<file path="config.mk">
export PLATFORM = asap7
export DESIGN_NAME = sprite_blitter
export DESIGN_NICKNAME = d
export VERILOG_FILES = /design/src/rtl/sprite_blitter.sv
export SDC_FILE = /design/constraint.sdc
export NUM_CORES = 1
export LEC_CHECK = 0
export ABC_AREA = 1
export BUFFER_PORTS_ARGS = -buffer_cell BUFx2_ASAP7_75t_R
export CAP_MARGIN = 20
export CORE_AREA = 1 1 12.6 12.8
export CORNER = TC
export DETAILED_ROUTE_END_ITERATION = 10
export DIE_AREA = 0 0 13.6 13.8
export PLACE_DENSITY = 0.81
export SLEW_MARGIN = 10
export SYNTH_ARGS = -nofsm -noshare
export SYNTH_HDL_FRONTEND = slang
export SYNTH_SLANG_ARGS = --single-unit
</file>
<file path="constraint.sdc">
# times in ps, capacitances in fF
create_clock -name Clk -period 840 [get_ports Clk]
set_input_delay 84 -clock Clk [delete_from_list [all_inputs] [get_ports Clk]]
set_output_delay 84 -clock Clk [all_outputs]
set_load 5 [all_outputs]
</file>
<file path="src/rtl/sprite_blitter.sv">
// Sprite-to-frame-buffer blitter: streams one SPRITE_W x SPRITE_H sprite from a
// synchronous ROM into the frame buffer, one pixel slot per clock, with clipping.
module sprite_blitter #(
  parameter int unsigned SPRITE_W = 24,
  parameter int unsigned SPRITE_H = 45,
  parameter int unsigned SCREEN_W = 640,
  parameter int unsigned SCREEN_H = 480,
  parameter int unsigned PIX_W    = 5
) (
  input  logic             Clk,
  input  logic             Reset,
  input  logic             start,
  input  logic [9:0]       spriteX,
  input  logic [9:0]       spriteY,
  input  logic             flip,
  output logic             busy,
  output logic             done,
  output logic [10:0]      rom_addr,
  input  logic [PIX_W-1:0] rom_data,
  output logic             fb_we,
  output logic [18:0]      fb_addr,
  output logic [PIX_W-1:0] fb_data
);

  localparam int unsigned XW = $clog2(SPRITE_W);
  localparam int unsigned YW = $clog2(SPRITE_H);
  localparam logic [XW-1:0] SX_LAST = XW'(SPRITE_W - 1);
  localparam logic [YW-1:0] SY_LAST = YW'(SPRITE_H - 1);

  typedef enum logic [1:0] {S_IDLE, S_RUN, S_DRAIN, S_DONE} state_t;

  state_t            state_q, state_d;
  logic [XW-1:0]     sx_q, sx_d;
  logic [YW-1:0]     sy_q, sy_d;
  logic              flip_q, flip_d;
  logic [9:0]        spx_q, spx_d;
  logic [9:0]        spy_q, spy_d;
  logic              drain_q, drain_d;
  logic [XW-1:0]     col_d;
  logic [10:0]       rom_addr_q, rom_addr_d;

  logic              v1_q;
  logic [10:0]       x1_q, y1_q;
  logic              we_d;
  logic [18:0]       addr_d;
  logic              fb_we_q;
  logic [18:0]       fb_addr_q;
  logic [PIX_W-1:0]  fb_data_q;

  always_ff @(posedge Clk or posedge Reset) begin
    if (Reset) begin
      state_q    <= S_IDLE;
      sx_q       <= '0;
      sy_q       <= '0;
      flip_q     <= 1'b0;
      spx_q      <= '0;
      spy_q      <= '0;
      drain_q    <= 1'b0;
      rom_addr_q <= '0;
    end else begin
      state_q    <= state_d;
      sx_q       <= sx_d;
      sy_q       <= sy_d;
      flip_q     <= flip_d;
      spx_q      <= spx_d;
      spy_q      <= spy_d;
      drain_q    <= drain_d;
      rom_addr_q <= rom_addr_d;
    end
  end

  always_comb begin
    state_d = state_q;
    sx_d    = sx_q;
    sy_d    = sy_q;
    flip_d  = flip_q;
    spx_d   = spx_q;
    spy_d   = spy_q;
    drain_d = drain_q;
    unique case (state_q)
      S_IDLE: begin
        if (start) begin
          spx_d   = spriteX;
          spy_d   = spriteY;
          flip_d  = flip;
          sx_d    = '0;
          sy_d    = '0;
          state_d = S_RUN;
        end
      end
      S_RUN: begin
        if (sx_q == SX_LAST) begin
          sx_d = '0;
          if (sy_q == SY_LAST) begin
            sy_d    = '0;
            drain_d = 1'b0;
            state_d = S_DRAIN;
          end else begin
            sy_d = sy_q + 1'b1;
          end
        end else begin
          sx_d = sx_q + 1'b1;
        end
      end
      S_DRAIN: begin
        if (drain_q) state_d = S_DONE;
        else         drain_d = 1'b1;
      end
      S_DONE:  state_d = S_IDLE;
      default: state_d = S_IDLE;
    endcase
    // Address is registered from the next counter values so that rom_addr
    // presents the pixel the counters will hold in the following cycle.
    col_d      = flip_d ? (SX_LAST - sx_d) : sx_d;
    rom_addr_d = 11'(sy_d) * 11'(SPRITE_W) + 11'(col_d);
  end

  // Stage 1 carries the destination alongside the ROM read in flight.
  always_ff @(posedge Clk or posedge Reset) begin
    if (Reset) begin
      v1_q      <= 1'b0;
      x1_q      <= '0;
      y1_q      <= '0;
      fb_we_q   <= 1'b0;
      fb_addr_q <= '0;
      fb_data_q <= '0;
    end else begin
      v1_q      <= (state_q == S_RUN);
      x1_q      <= {1'b0, spx_q} + 11'(sx_q);
      y1_q      <= {1'b0, spy_q} + 11'(sy_q);
      fb_we_q   <= we_d;
      fb_addr_q <= we_d ? addr_d : '0;
      fb_data_q <= rom_data;
    end
  end

  always_comb begin
    we_d   = v1_q && (x1_q < 11'(SCREEN_W)) && (y1_q < 11'(SCREEN_H)) && (rom_data != '0);
    addr_d = 19'(y1_q) * 19'(SCREEN_W) + 19'(x1_q);
  end

  assign busy     = (state_q == S_RUN) || (state_q == S_DRAIN);
  assign done     = (state_q == S_DONE);
  assign rom_addr = rom_addr_q;
  assign fb_we    = fb_we_q;
  assign fb_addr  = fb_addr_q;
  assign fb_data  = fb_data_q;

endmodule
</file>
==> results of run 1 <==
## layer usage
| metal | track usage | up-vias | wire length (um) |
|---|---|---|---|
| M1 | - | 1853 | - |
| M2 | 0.161 | 2549 | 364 |
| M3 | 0.181 | 186 | 639 |
| M4 | 0.0209 | 48 | 90 |
| M5 | 0.0353 | 0 | 50 |
| M6 | 0 | 0 | 0 |
| M7 | 0 | - | 0 |
## layout make-up
type                       count  area [um2]  area share
tap                           86        2.51      0.0277
sequential                    94        35.6       0.394
tie                           94        4.11      0.0455
inverter                     118        5.37      0.0594
multi-input combinational    327        36.0       0.398
clock buffer                  11        1.06      0.0118
clock inverter                 5       0.729     0.00806
timing repair buffer          68        4.99      0.0552
## metrics by stage
stage	power, mW	cells
detailed placement	0.107	787
global placement	0.107	787
CTS	0.178	803
global route	0.183	803
floorplan	0.104	650
finish	0.177	803
## worst max path at each step
stage                      startpoint                     to  slack (ps)  cells after the start
3_3_place_gp                    start  rom_addr[9]$_DFF_PP0_         330                     14
2_1_floorplan  state_q[1]$_DFFE_PP0P_  rom_addr[9]$_DFF_PP0_         390                     14
5_1_grt        state_q[0]$_DFFE_PP0P_  rom_addr[9]$_DFF_PP0_         296                     13
4_1_cts        state_q[0]$_DFFE_PP0P_  rom_addr[9]$_DFF_PP0_         320                     13
3_5_place_dp                    start  rom_addr[9]$_DFF_PP0_         320                     14
6_report       state_q[0]$_DFFE_PP0P_  rom_addr[9]$_DFF_PP0_         313                     13
## kinds of logic (layout without fill, tap and decap cells)
| kind of cell | count (synthesis) | after routing | synth area share |
|---|---|---|---|
| AO/OA/AOI/OAI | 90 | 90 | 0.124 |
| flip-flops | 94 | 94 | 0.455 |
| buffers and inverters | 135 | 202 | 0.0857 |
| other | 1 | 94 | 0.000558 |
| adder cells (fa/ha/maj) | 14 | 14 | 0.0365 |
| XOR/XNOR | 47 | 47 | 0.0962 |
| AND/OR/NAND/NOR | 176 | 176 | 0.202 |
## synthesized netlist by cell type (2+ instances only)
| cell type | number |
|---|---|
| DFFASRHQNx1 | 94 |
| AND3x1 | 14 |
| NOR2x1 | 81 |
| INVx2 | 3 |
| XOR2x2 | 41 |
| AO21x1 | 33 |
| OR3x1 | 3 |
| NOR2x2 | 3 |
| AOI22x1 | 3 |
| FAx1 | 14 |
| AND2x2 | 27 |
| OAI21x1 | 26 |
| OR2x2 | 5 |
| BUFx3 | 2 |
| AO32x1 | 2 |
| AND4x1 | 2 |
| OA21x2 | 5 |
| AOI21x1 | 18 |
| BUFx2 | 13 |
| NAND3x1 | 2 |
| INVx1 | 112 |
| XNOR2x2 | 6 |
| NAND2x1 | 37 |
## flip-flops by register name, indices dropped and copies added (netlist names), 2 cells and up
register,cells
fb_addr,19
rom_addr,11
x1_q,11
y1_q,11
spx_q,10
spy_q,10
sy_q,6
fb_data,5
sx_q,5
state_q,2
## where the power goes
group | total (mW) | internal, mW | switching (mW)
sequential | 0.0943 | 0.0942 | 0.000104
combinational | 0.00957 | 0.00223 | 0.00728
clock | 0.0727 | 0.0255 | 0.0472
## cells in the final DEF (no fill, tap or decap), types with 9 or more instances in the layout
cell and n:
BUFx4 9, DFFASRHQNx1 94, INVx1 111, AND3x1 14, AND2x2 27, NOR2x1 81
NAND2x1 37, AO21x1 33, BUFx2 68, FAx1 14, XOR2x2 41, TIEHIx1 94
OAI21x1 26, AOI21x1 18
## worst register-to-register path: cells and delay by family, from the launching register on
family | cells | stage delay, ps
AND/OR/NAND/NOR | 5 | 156
buffers and inverters | 2 | 82
flip-flops | 1 | 95
XOR/XNOR | 1 | 38
adder cells (fa/ha/maj) | 2 | 67
AO/OA/AOI/OAI | 3 | 67
==> key figures, run 1 <==
Timing
  • Unrepaired setup endpoints after global routing: false
  • Slew headroom: 0.216
  • Final min period: 527 ps
  • FMAX: 1.90 GHz
  • Setup Viol. Count Final: 0
  • Fin. Hold Viols: 0
  • Max-slew violations: 0
  • Final hold slack: 16.0 ps
  • Fin crit share: 0.627
  • Clock skew: 4.75 ps
  • Final setup TNS: 0 ps
  • Final setup margin: 313 ps
  • Worst slew pin tran: 251 ps

Setup path
  • WS Path Type: flop to flop
  • Cell Chain, Critical Path: AND3x1 -> BUFx3 -> OR2x2 -> OA21x2 -> NOR2x1 -> XOR2x2 -> FAx1 -> INVx1 -> OAI21x1 -> AOI21x1 -> NAND2x1 -> OR3x1 -> FAx1
  • R2r worst-path depth: 13
  • Slowest stage delay, CP: 95 ps
  • Worst EP required: 885 ps
  • Critical R2R Launch: state_q[0]$_DFFE_PP0P_
  • CP most frequent cell: FAx1
  • R2R Path End: rom_addr[9]$_DFF_PP0_
  • Crit-path slowest cell: DFFASRHQNx1
  • Crit path max fanout: 42
  • R2r setup slk: 313 ps
  • Cell family with most CP delay: simple AND/OR/NAND/NOR gates
  • Buffers & Inverters on Critical Path: 2
  • Crit path launch type: flop
  • Crit end category: flop
  • Crit path arrival time: 572 ps

Yosys
  • Synthesized instance count: 557
  • Top cell type's share of synthesized area: 0.455
  • Synth Area per Inst: 0.141 um2
  • Sequential area share after synthesis: 0.455
  • Seq cells post-synth: 94
  • Fraction of registers with async set/reset: 1.00
  • Ys flop type: DFFASRHQNx1
  • Synth cell types: 34
  • Post-synthesis cell area: 78.4 um2
  • Area contributors post-synth: DFFASRHQNx1 (45%), NOR2x1 (9.0%), XOR2x2 (8.4%)
  • Largest area contributor in the netlist: DFFASRHQNx1
  • Yosys warnings: 1

Layout
  • Core Util, Final: 0.674
  • Antenna diodes: 0
  • Share of layout cells above drive strength 1: 0.250
  • NumNets Final: 755
  • Synth-to-layout area growth: 15.3%
  • Final Cell Area: 90.4 um2
  • # fillers: 678

Clock network
  • Post-CTS Setup Bufs: 0
  • Reg clk slew, reported paths: 29 ps
  • CTS resizes: 0
  • CTS tree: built
  • Worst skew pair latency: 67 ps
  • Clock tree buffer depth: 2
  • H-tree Lvls: 3
  • CTS root buffer: BUFx4
  • Sink Count: 94
  • # hold bufs at CTS: 0
  • CTS buffer count: 9

Outcome
  • Status: completed

Floorplan
  • Ports: 67
  • Initial Util: 0.584
  • Die X: 13.6 um
  • Core ar.: 134 um2
  • Vert. Die Dim: 13.8 um
  • Row count: 43
  • DIE AREA: 188 um2

Worst hold path
  • Hold path startpoint: rom_data[1]
  • Hold WC Path Type: primary input to flop
  • WHS Endpoint: fb_data[1]$_DFF_PP0_
  • Hold depth: 1

Placed design
  • Placed cell areas: 88.6 um2
  • Dpl ws: 320 ps
  • Port buffer count: 66
  • Routability Congestion: 0.534
  • Detailed Place HPWL: 936 um

Drt
  • Routed wire length: 1150 um
  • Wire per inst: 1.43 um
  • Initial DRC Count: 128
  • Antenna Nets Post-Route: 0
  • TritonRoute pass-1 iters: 4
  • Vias per cell: 5.77
  • DRC viols: 0
  • Via Count: 4636

Power
  • Worst vdd rail ir drop: 0.00126 V
  • Leak: 75.9 nW
  • Power Density: 1950 mW/mm2

Global routing
  • Largest net degree at the start of global routing: 77
  • Global-route wire length before repair: 1990 um
  • Grt total ovfl: 0
  • Overall Global Routing Usage: 0.0815
  • Vias in the first global route: 4706

Run
  • Max_cap viols: 0
(Power assumes the default switching activity.)
==> run 2, diff against run 1 <==
ABC_AREA = 0   (was 1)
PLACE_DENSITY = 0.8   (was 0.81)
clock period = 537 ps   (was 840 ps; I/O delays follow)
==> key figures, run 2 <==
Outcome
  • Status: completed

Setup path
  • Crit path max fanout: 8
  • Slowest stage delay, CP: 88 ps
  • Worst EP required: 582 ps
  • WS Path Type: flop to flop
  • Crit path arrival time: 536 ps
  • Crit end category: flop
  • Crit-path slowest cell: DFFASRHQNx1
  • R2r setup slk: 45 ps
  • Crit path launch type: flop
  • Cell Chain, Critical Path: OR3x2 -> OR3x2 -> AO21x1 -> AOI21x1 -> INVx2 -> XNOR2x2 -> FAx1 -> AO21x2 -> OR2x2 -> FAx1

Global routing
  • Overall Global Routing Usage: 0.0839
  • Vias in the first global route: 4627
  • Global-route wire length before repair: 2050 um
  • Grt total ovfl: 0
  • Largest net degree at the start of global routing: 62

Timing
  • Fin. Hold Viols: 0
  • FMAX: 2.03 GHz
  • Setup Viol. Count Final: 0
  • Max-slew violations: 0
  • Final min period: 492 ps
  • Fin crit share: 0.915
  • Worst slew pin tran: 184 ps
  • Final setup TNS: 0 ps
  • Unrepaired setup endpoints after global routing: false
  • Slew headroom: 0.426
  • Clock skew: 5.39 ps

Power
  • P_int: 0.702 mW
  • Worst vdd rail ir drop: 0.00545 V
  • Sw frac: 0.411
  • NetSw: 0.490 mW
  • Power Density: 13200 mW/mm2
  • Combinational Power Share: 0.605
  • Clk network pwr share: 0.100
  • Proportion of power drawn by flip-flops and latches: 0.295
  • Leak: 60.0 nW

Drt
  • DRC viols: 0
  • Wire per inst: 1.59 um
  • DR WL M3: 681 um
  • Routed wire length: 1220 um
  • Initial DRC Count: 147
  • WL M4: 91 um
  • TritonRoute pass-1 iters: 3
  • Wl on M2: 386 um
  • Via Count: 4745
  • Vias per cell: 6.19
  • Antenna Nets Post-Route: 0

Yosys
  • Post-synthesis cell area: 76.7 um2
  • Sequential area share after synthesis: 0.464
  • Most frequent cell after synthesis: DFFASRHQNx1
  • Ys flop type: DFFASRHQNx1
  • Most frequent cells after synthesis: DFFASRHQNx1 (94), INVx1 (79), NAND2x1 (32), OA21x2 (28), NOR2x1 (27)
  • Yosys warnings: 1
  • Largest area contributor in the netlist: DFFASRHQNx1
  • Synth cell types: 50
  • Simple-gate share of the synthesized area: 0.164
  • Adder-Cell Fraction of Synth Area: 0.0509
  • XOR/XNOR Fraction of Synth Area: 0.107
  • Largest family of logic cells by synthesized area: simple AND/OR/NAND/NOR gates
  • Compound-Gate Fraction of Synth Area: 0.136
  • Area contributors post-synth: DFFASRHQNx1 (46%), XNOR2x2 (5.2%), XOR2x2 (4.8%)
  • Synthesized instance count: 502
  • Top cell type's share of synthesized area: 0.464
  • Synth Area per Inst: 0.153 um2
  • Seq cells post-synth: 94
  • Fraction of registers with async set/reset: 1.00

Placed design
  • Port buffer count: 66
  • Detailed Place HPWL: 923 um
  • Routability Congestion: 0.525
  • Placed cell areas: 87.0 um2

Clock network
  • CTS buffer count: 9
  • CTS root buffer: BUFx4
  • Reg clk slew, reported paths: 30 ps
  • Worst skew pair latency: 67 ps
  • Post-CTS Setup Bufs: 0
  • CTS resizes: 0
  • # hold bufs at CTS: 9
  • Sink Count: 94
  • H-tree Lvls: 3
  • Clock tree buffer depth: 2
  • CTS tree: built

Layout
  • Synth-to-layout area growth: 17.7%
  • Commonest non-fill, non-tap cells in the layout: DFFASRHQNx1 (94), TIEHIx1 (94), BUFx2 (84), INVx1 (78), NAND2x1 (32)
  • NumNets Final: 718
  • Final Cell Area: 90.3 um2
  • Register area: 35.6 um2
  • Antenna diodes: 0
  • # fillers: 681
  • Multi-input logic area: 35.1 um2
  • Share of layout cells above drive strength 1: 0.368
  • Largest register FFs: 19

Floorplan
  • Die X: 13.6 um
  • Initial Util: 0.572
  • Row count: 43
  • DIE AREA: 188 um2
  • Core ar.: 134 um2
  • Vert. Die Dim: 13.8 um
  • Ports: 67

Run
  • Max_cap viols: 0

Worst hold path
  • Hold WC Path Type: primary input to flop
-- run 2: cell types whose count changed after synthesis, sizes merged, moves of 8 or more --
cell | before | now
AND3 | 14 | 6
AO21 | 33 | 21
AOI21 | 18 | 8
INV | 118 | 87
MAJ | 0 | 8
NOR2 | 84 | 28
OA21 | 5 | 28
OAI21 | 26 | 9
OR2 | 5 | 14
OR3 | 3 | 16
XNOR2 | 6 | 27
XOR2 | 41 | 24
-- run 2: power groups by stage --
stage	combinational, mW	sequential [mW]	clock (mW)
after floorplan	0.677	0.333	0
after global placement	0.705	0.356	0
after detailed placement	0.717	0.358	0
after CTS	0.720	0.352	0.121
after global routing	0.753	0.357	0.127
final	0.720	0.352	0.120
-- run 2: kinds of logic (layout without fill, tap and decap cells) --
group                      Yosys count  after routing
AOI/OAI and AO/OA                   89             89
xor gates and xnor gates            51             51
adders and majority gates           22             22
buffers and inverters              109            194
DFF                                 94             94
other                                1             94
and+or+nand+nor                    136            136
-- run 2: through the flow --
step / util / std cells / hold WS [ps] / setup slack [ps] / total power, mW
after floorplan: - / 595 / 43.3 / 92.6 / 1.01
after global placement: 0.648 / 733 / 53.7 / 66.7 / 1.06
after detailed placement: 0.648 / 733 / 54.0 / 54.1 / 1.07
after CTS: 0.669 / 758 / 0.0906 / 47.1 / 1.19
after global routing: 0.673 / 766 / 0.101 / 28.9 / 1.24
final: 0.673 / 766 / 4.53 / 45.4 / 1.19
-- run 2: layer usage --
metal / global-route usage / up-vias / part of all wire
M1: - / 1803 / -
M2: 0.164 / 2647 / 0.32
M3: 0.184 / 238 / 0.56
M4: 0.0226 / 57 / 0.075
M5: 0.0388 / 0 / 0.048
M6: 0 / 0 / 0
M7: 0 / - / 0
-- run 2: path summary, 6_finish.rpt --
| check | start | endpoint | cells past startpoint |
|---|---|---|---|
| max in group asynchronous | Reset | y1_q[1]$_DFF_PP0_ | 3 |
| min reg2reg | x1_q[1]$_DFF_PP0_ | fb_addr[1]$_DFF_PP0_ | 1 |
| min in group asynchronous | Reset | fb_addr[6]$_DFF_PP0_ | 2 |
| max | sx_q[0]$_DFF_PP0_ | rom_addr[9]$_DFF_PP0_ | 10 |
| min | spriteY[9] | spy_q[9]$_DFFE_PP0P_ | 2 |
| max reg2reg | sx_q[0]$_DFF_PP0_ | rom_addr[9]$_DFF_PP0_ | 10 |
-- run 2: area by class of cell --
| cell class | count | area share |
|---|---|---|
| sequential | 94 | 0.395 |
| multi-input combinational | 298 | 0.389 |
| timing repair buffer | 91 | 0.0747 |
| tie | 94 | 0.0455 |
| inverter | 87 | 0.0452 |
| tap | 86 | 0.0278 |
| clock buffer | 11 | 0.0132 |
| clock inverter | 5 | 0.00985 |
-- run 2: worst max-delay path: cells and delay by family (launching register included) --
kind                       cells  cell delay, ps
and+or+nand+nor                3             126
adders and majority gates      2              98
DFF                            1              88
xor gates and xnor gates       1              33
buffers and inverters          1              21
AOI/OAI and AO/OA              3             100
==> run 3, diff against run 2 <==
==> constraint.sdc (replaced) <==
# times in ps, capacitances in fF
create_clock -name Clk -period 537 [get_ports Clk]
set_input_delay 0 -clock Clk [delete_from_list [all_inputs] [get_ports Clk]]
set_output_delay 0 -clock Clk [all_outputs]
set_load 5 [all_outputs]
==> key figures, run 3 (synthesized netlist as in run 2, its figures left out) <==
Setup path
  • Critical R2R Launch: sx_q[0]$_DFF_PP0_
  • R2r worst-path depth: 10
  • R2R Path End: rom_addr[9]$_DFF_PP0_
  • R2r setup slk: 49 ps
  • Crit path max fanout: 8
  • Crit path launch type: flop
  • WS Path Type: flop to flop
  • Worst EP required: 583 ps
  • Crit end category: flop
  • Crit path arrival time: 534 ps

Layout
  • Synth-to-layout area growth: 26.7%
  • Register area: 35.6 um2
  • NumNets Final: 812
  • Multi-input logic area: 35.1 um2
  • Core Util, Final: 0.725
  • Share of layout cells above drive strength 1: 0.444
  • Largest register FFs: 19
  • Antenna diodes: 0
  • Commonest non-fill, non-tap cells in the layout: BUFx2 (178), DFFASRHQNx1 (94), TIEHIx1 (94), INVx1 (78), NAND2x1 (32)
  • Most common cell after layout, fill and taps aside: BUFx2
  • Final Cell Area: 97.2 um2
  • # fillers: 624

Power
  • Clk network pwr share: 0.100
  • Final Power: 1.23 mW
  • Power Density: 12700 mW/mm2
  • Leak: 66.6 nW
  • Sw frac: 0.409
  • P_int: 0.729 mW
  • Combinational Power Share: 0.614
  • Worst vdd rail ir drop: 0.00486 V
  • NetSw: 0.504 mW
  • Proportion of power drawn by flip-flops and latches: 0.286

Placed design
  • Routability Congestion: 0.532
  • Port buffer count: 66
  • Detailed Place HPWL: 896 um
  • Placed cell areas: 86.9 um2

Drt
  • DRC viols: 0
  • Routed wire length: 1350 um
  • TritonRoute pass-1 iters: 4
  • Via Count: 5112
  • Antenna Nets Post-Route: 0
  • Wire per inst: 1.57 um
  • Top Metal Used: M5
  • Vias per cell: 5.94
  • Initial DRC Count: 169
  • WL M4: 122 um
  • DR WL M3: 758 um
  • Wl on M2: 408 um

Clock network
  • CTS resizes: 0
  • CTS buffer count: 9
  • Clock tree buffer depth: 2
  • Worst skew pair latency: 68 ps
  • H-tree Lvls: 3
  • CTS tree: built
  • Reg clk slew, reported paths: 32 ps
  • CTS root buffer: BUFx4
  • Sink Count: 94

Worst hold path
  • Hold path startpoint: start
  • WHS Endpoint: state_q[0]$_DFFE_PP0P_
  • Hold depth: 5
  • Hold WC Path Type: primary input to flop

Timing
  • Final min period: 488 ps
  • Fin. Hold Viols: 0
  • Max-slew violations: 0
  • Final hold slack: 6.41 ps
  • Setup Viol. Count Final: 0
  • Unrepaired setup endpoints after global routing: false
  • Clock skew: 5.75 ps
  • Slew headroom: 0.362
  • FMAX: 2.05 GHz
  • Fin crit share: 0.909
  • Worst slew pin tran: 204 ps
  • Final setup TNS: 0 ps

Outcome
  • Status: completed

Floorplan
  • DIE AREA: 188 um2
  • Die X: 13.6 um
  • Ports: 67
  • Core ar.: 134 um2
  • Row count: 43
  • Vert. Die Dim: 13.8 um
  • Initial Util: 0.572

Run
  • Max_cap viols: 0

Global routing
  • Global-route wire length before repair: 2230 um
  • Largest net degree at the start of global routing: 49
  • Grt total ovfl: 0
  • Overall Global Routing Usage: 0.0916
  • Vias in the first global route: 4979
## run 3: cell count changes in the layout (fill, tap and decap cells not counted), sizes merged
| cell | before | now |
|---|---|---|
| BUF | 102 | 195 |
| INV | 90 | 91 |
## run 3: worst max-delay path, cell delays in order (launching register included)
cell and delay [ps]:
DFFASRHQNx1 88, OR3x2 58, OR3x2 46, AO21x1 26
AOI21x1 36, INVx2 21, XNOR2x2 33, FAx1 60
AO21x2 39, OR2x2 22, FAx1 35
## run 3: worst max-delay path by stage
stage	from	to	slack, ps	depth (start not counted)
after global placement	sx_q[0]$_DFF_PP0_	rom_addr[9]$_DFF_PP0_	67	10
final	sx_q[0]$_DFF_PP0_	rom_addr[9]$_DFF_PP0_	49	10
after detailed placement	sx_q[0]$_DFF_PP0_	rom_addr[9]$_DFF_PP0_	59	10
after floorplan	sx_q[0]$_DFF_PP0_	rom_addr[9]$_DFF_PP0_	93	11
after CTS	sx_q[0]$_DFF_PP0_	rom_addr[9]$_DFF_PP0_	51	10
after global routing	state_q[1]$_DFFE_PP0P_	rom_addr[9]$_DFF_PP0_	35	10
## run 3: area by class of cell
cell class              count  share of cell area
flip-flops and latches     94               0.366
multi-input cells         298               0.361
repair buffers            185               0.140
tie cells                  94              0.0423
inverters                  87              0.0420
well taps                  86              0.0258
clock buffers              10              0.0115
clock inverters             6              0.0109
## run 3: timing repair
item,in CTS,in global routing
endpoints found under the hold margin,81,5
hold buffers,107,5
setup buffers,0,0
endpoints found under the setup margin,0,0
## run 3: through the flow
| stage | worst slack (ps) | cells |
|---|---|---|
| finish | 49.0 | 860 |
| detailed placement | 59.2 | 732 |
| floorplan | 92.6 | 595 |
| global route | 34.8 | 860 |
| CTS | 50.7 | 855 |
| global placement | 67.0 | 732 |
## run 3: layer usage
| layer | up-vias | global-route usage |
|---|---|---|
| M7 | - | 0 |
| M6 | 0 | 0 |
| M5 | 0 | 0.0369 |
| M4 | 54 | 0.0242 |
| M3 | 291 | 0.204 |
| M2 | 2776 | 0.181 |
| M1 | 1991 | - |
## run 3: power groups by stage
| stage | clock, mW | sequential, mW | combinational (mW) |
|---|---|---|---|
| floorplan | 0 | 0.333 | 0.677 |
| global placement | 0 | 0.357 | 0.701 |
| detailed placement | 0 | 0.359 | 0.711 |
| CTS | 0.124 | 0.352 | 0.751 |
| global route | 0.131 | 0.358 | 0.791 |
| finish | 0.123 | 0.353 | 0.757 |
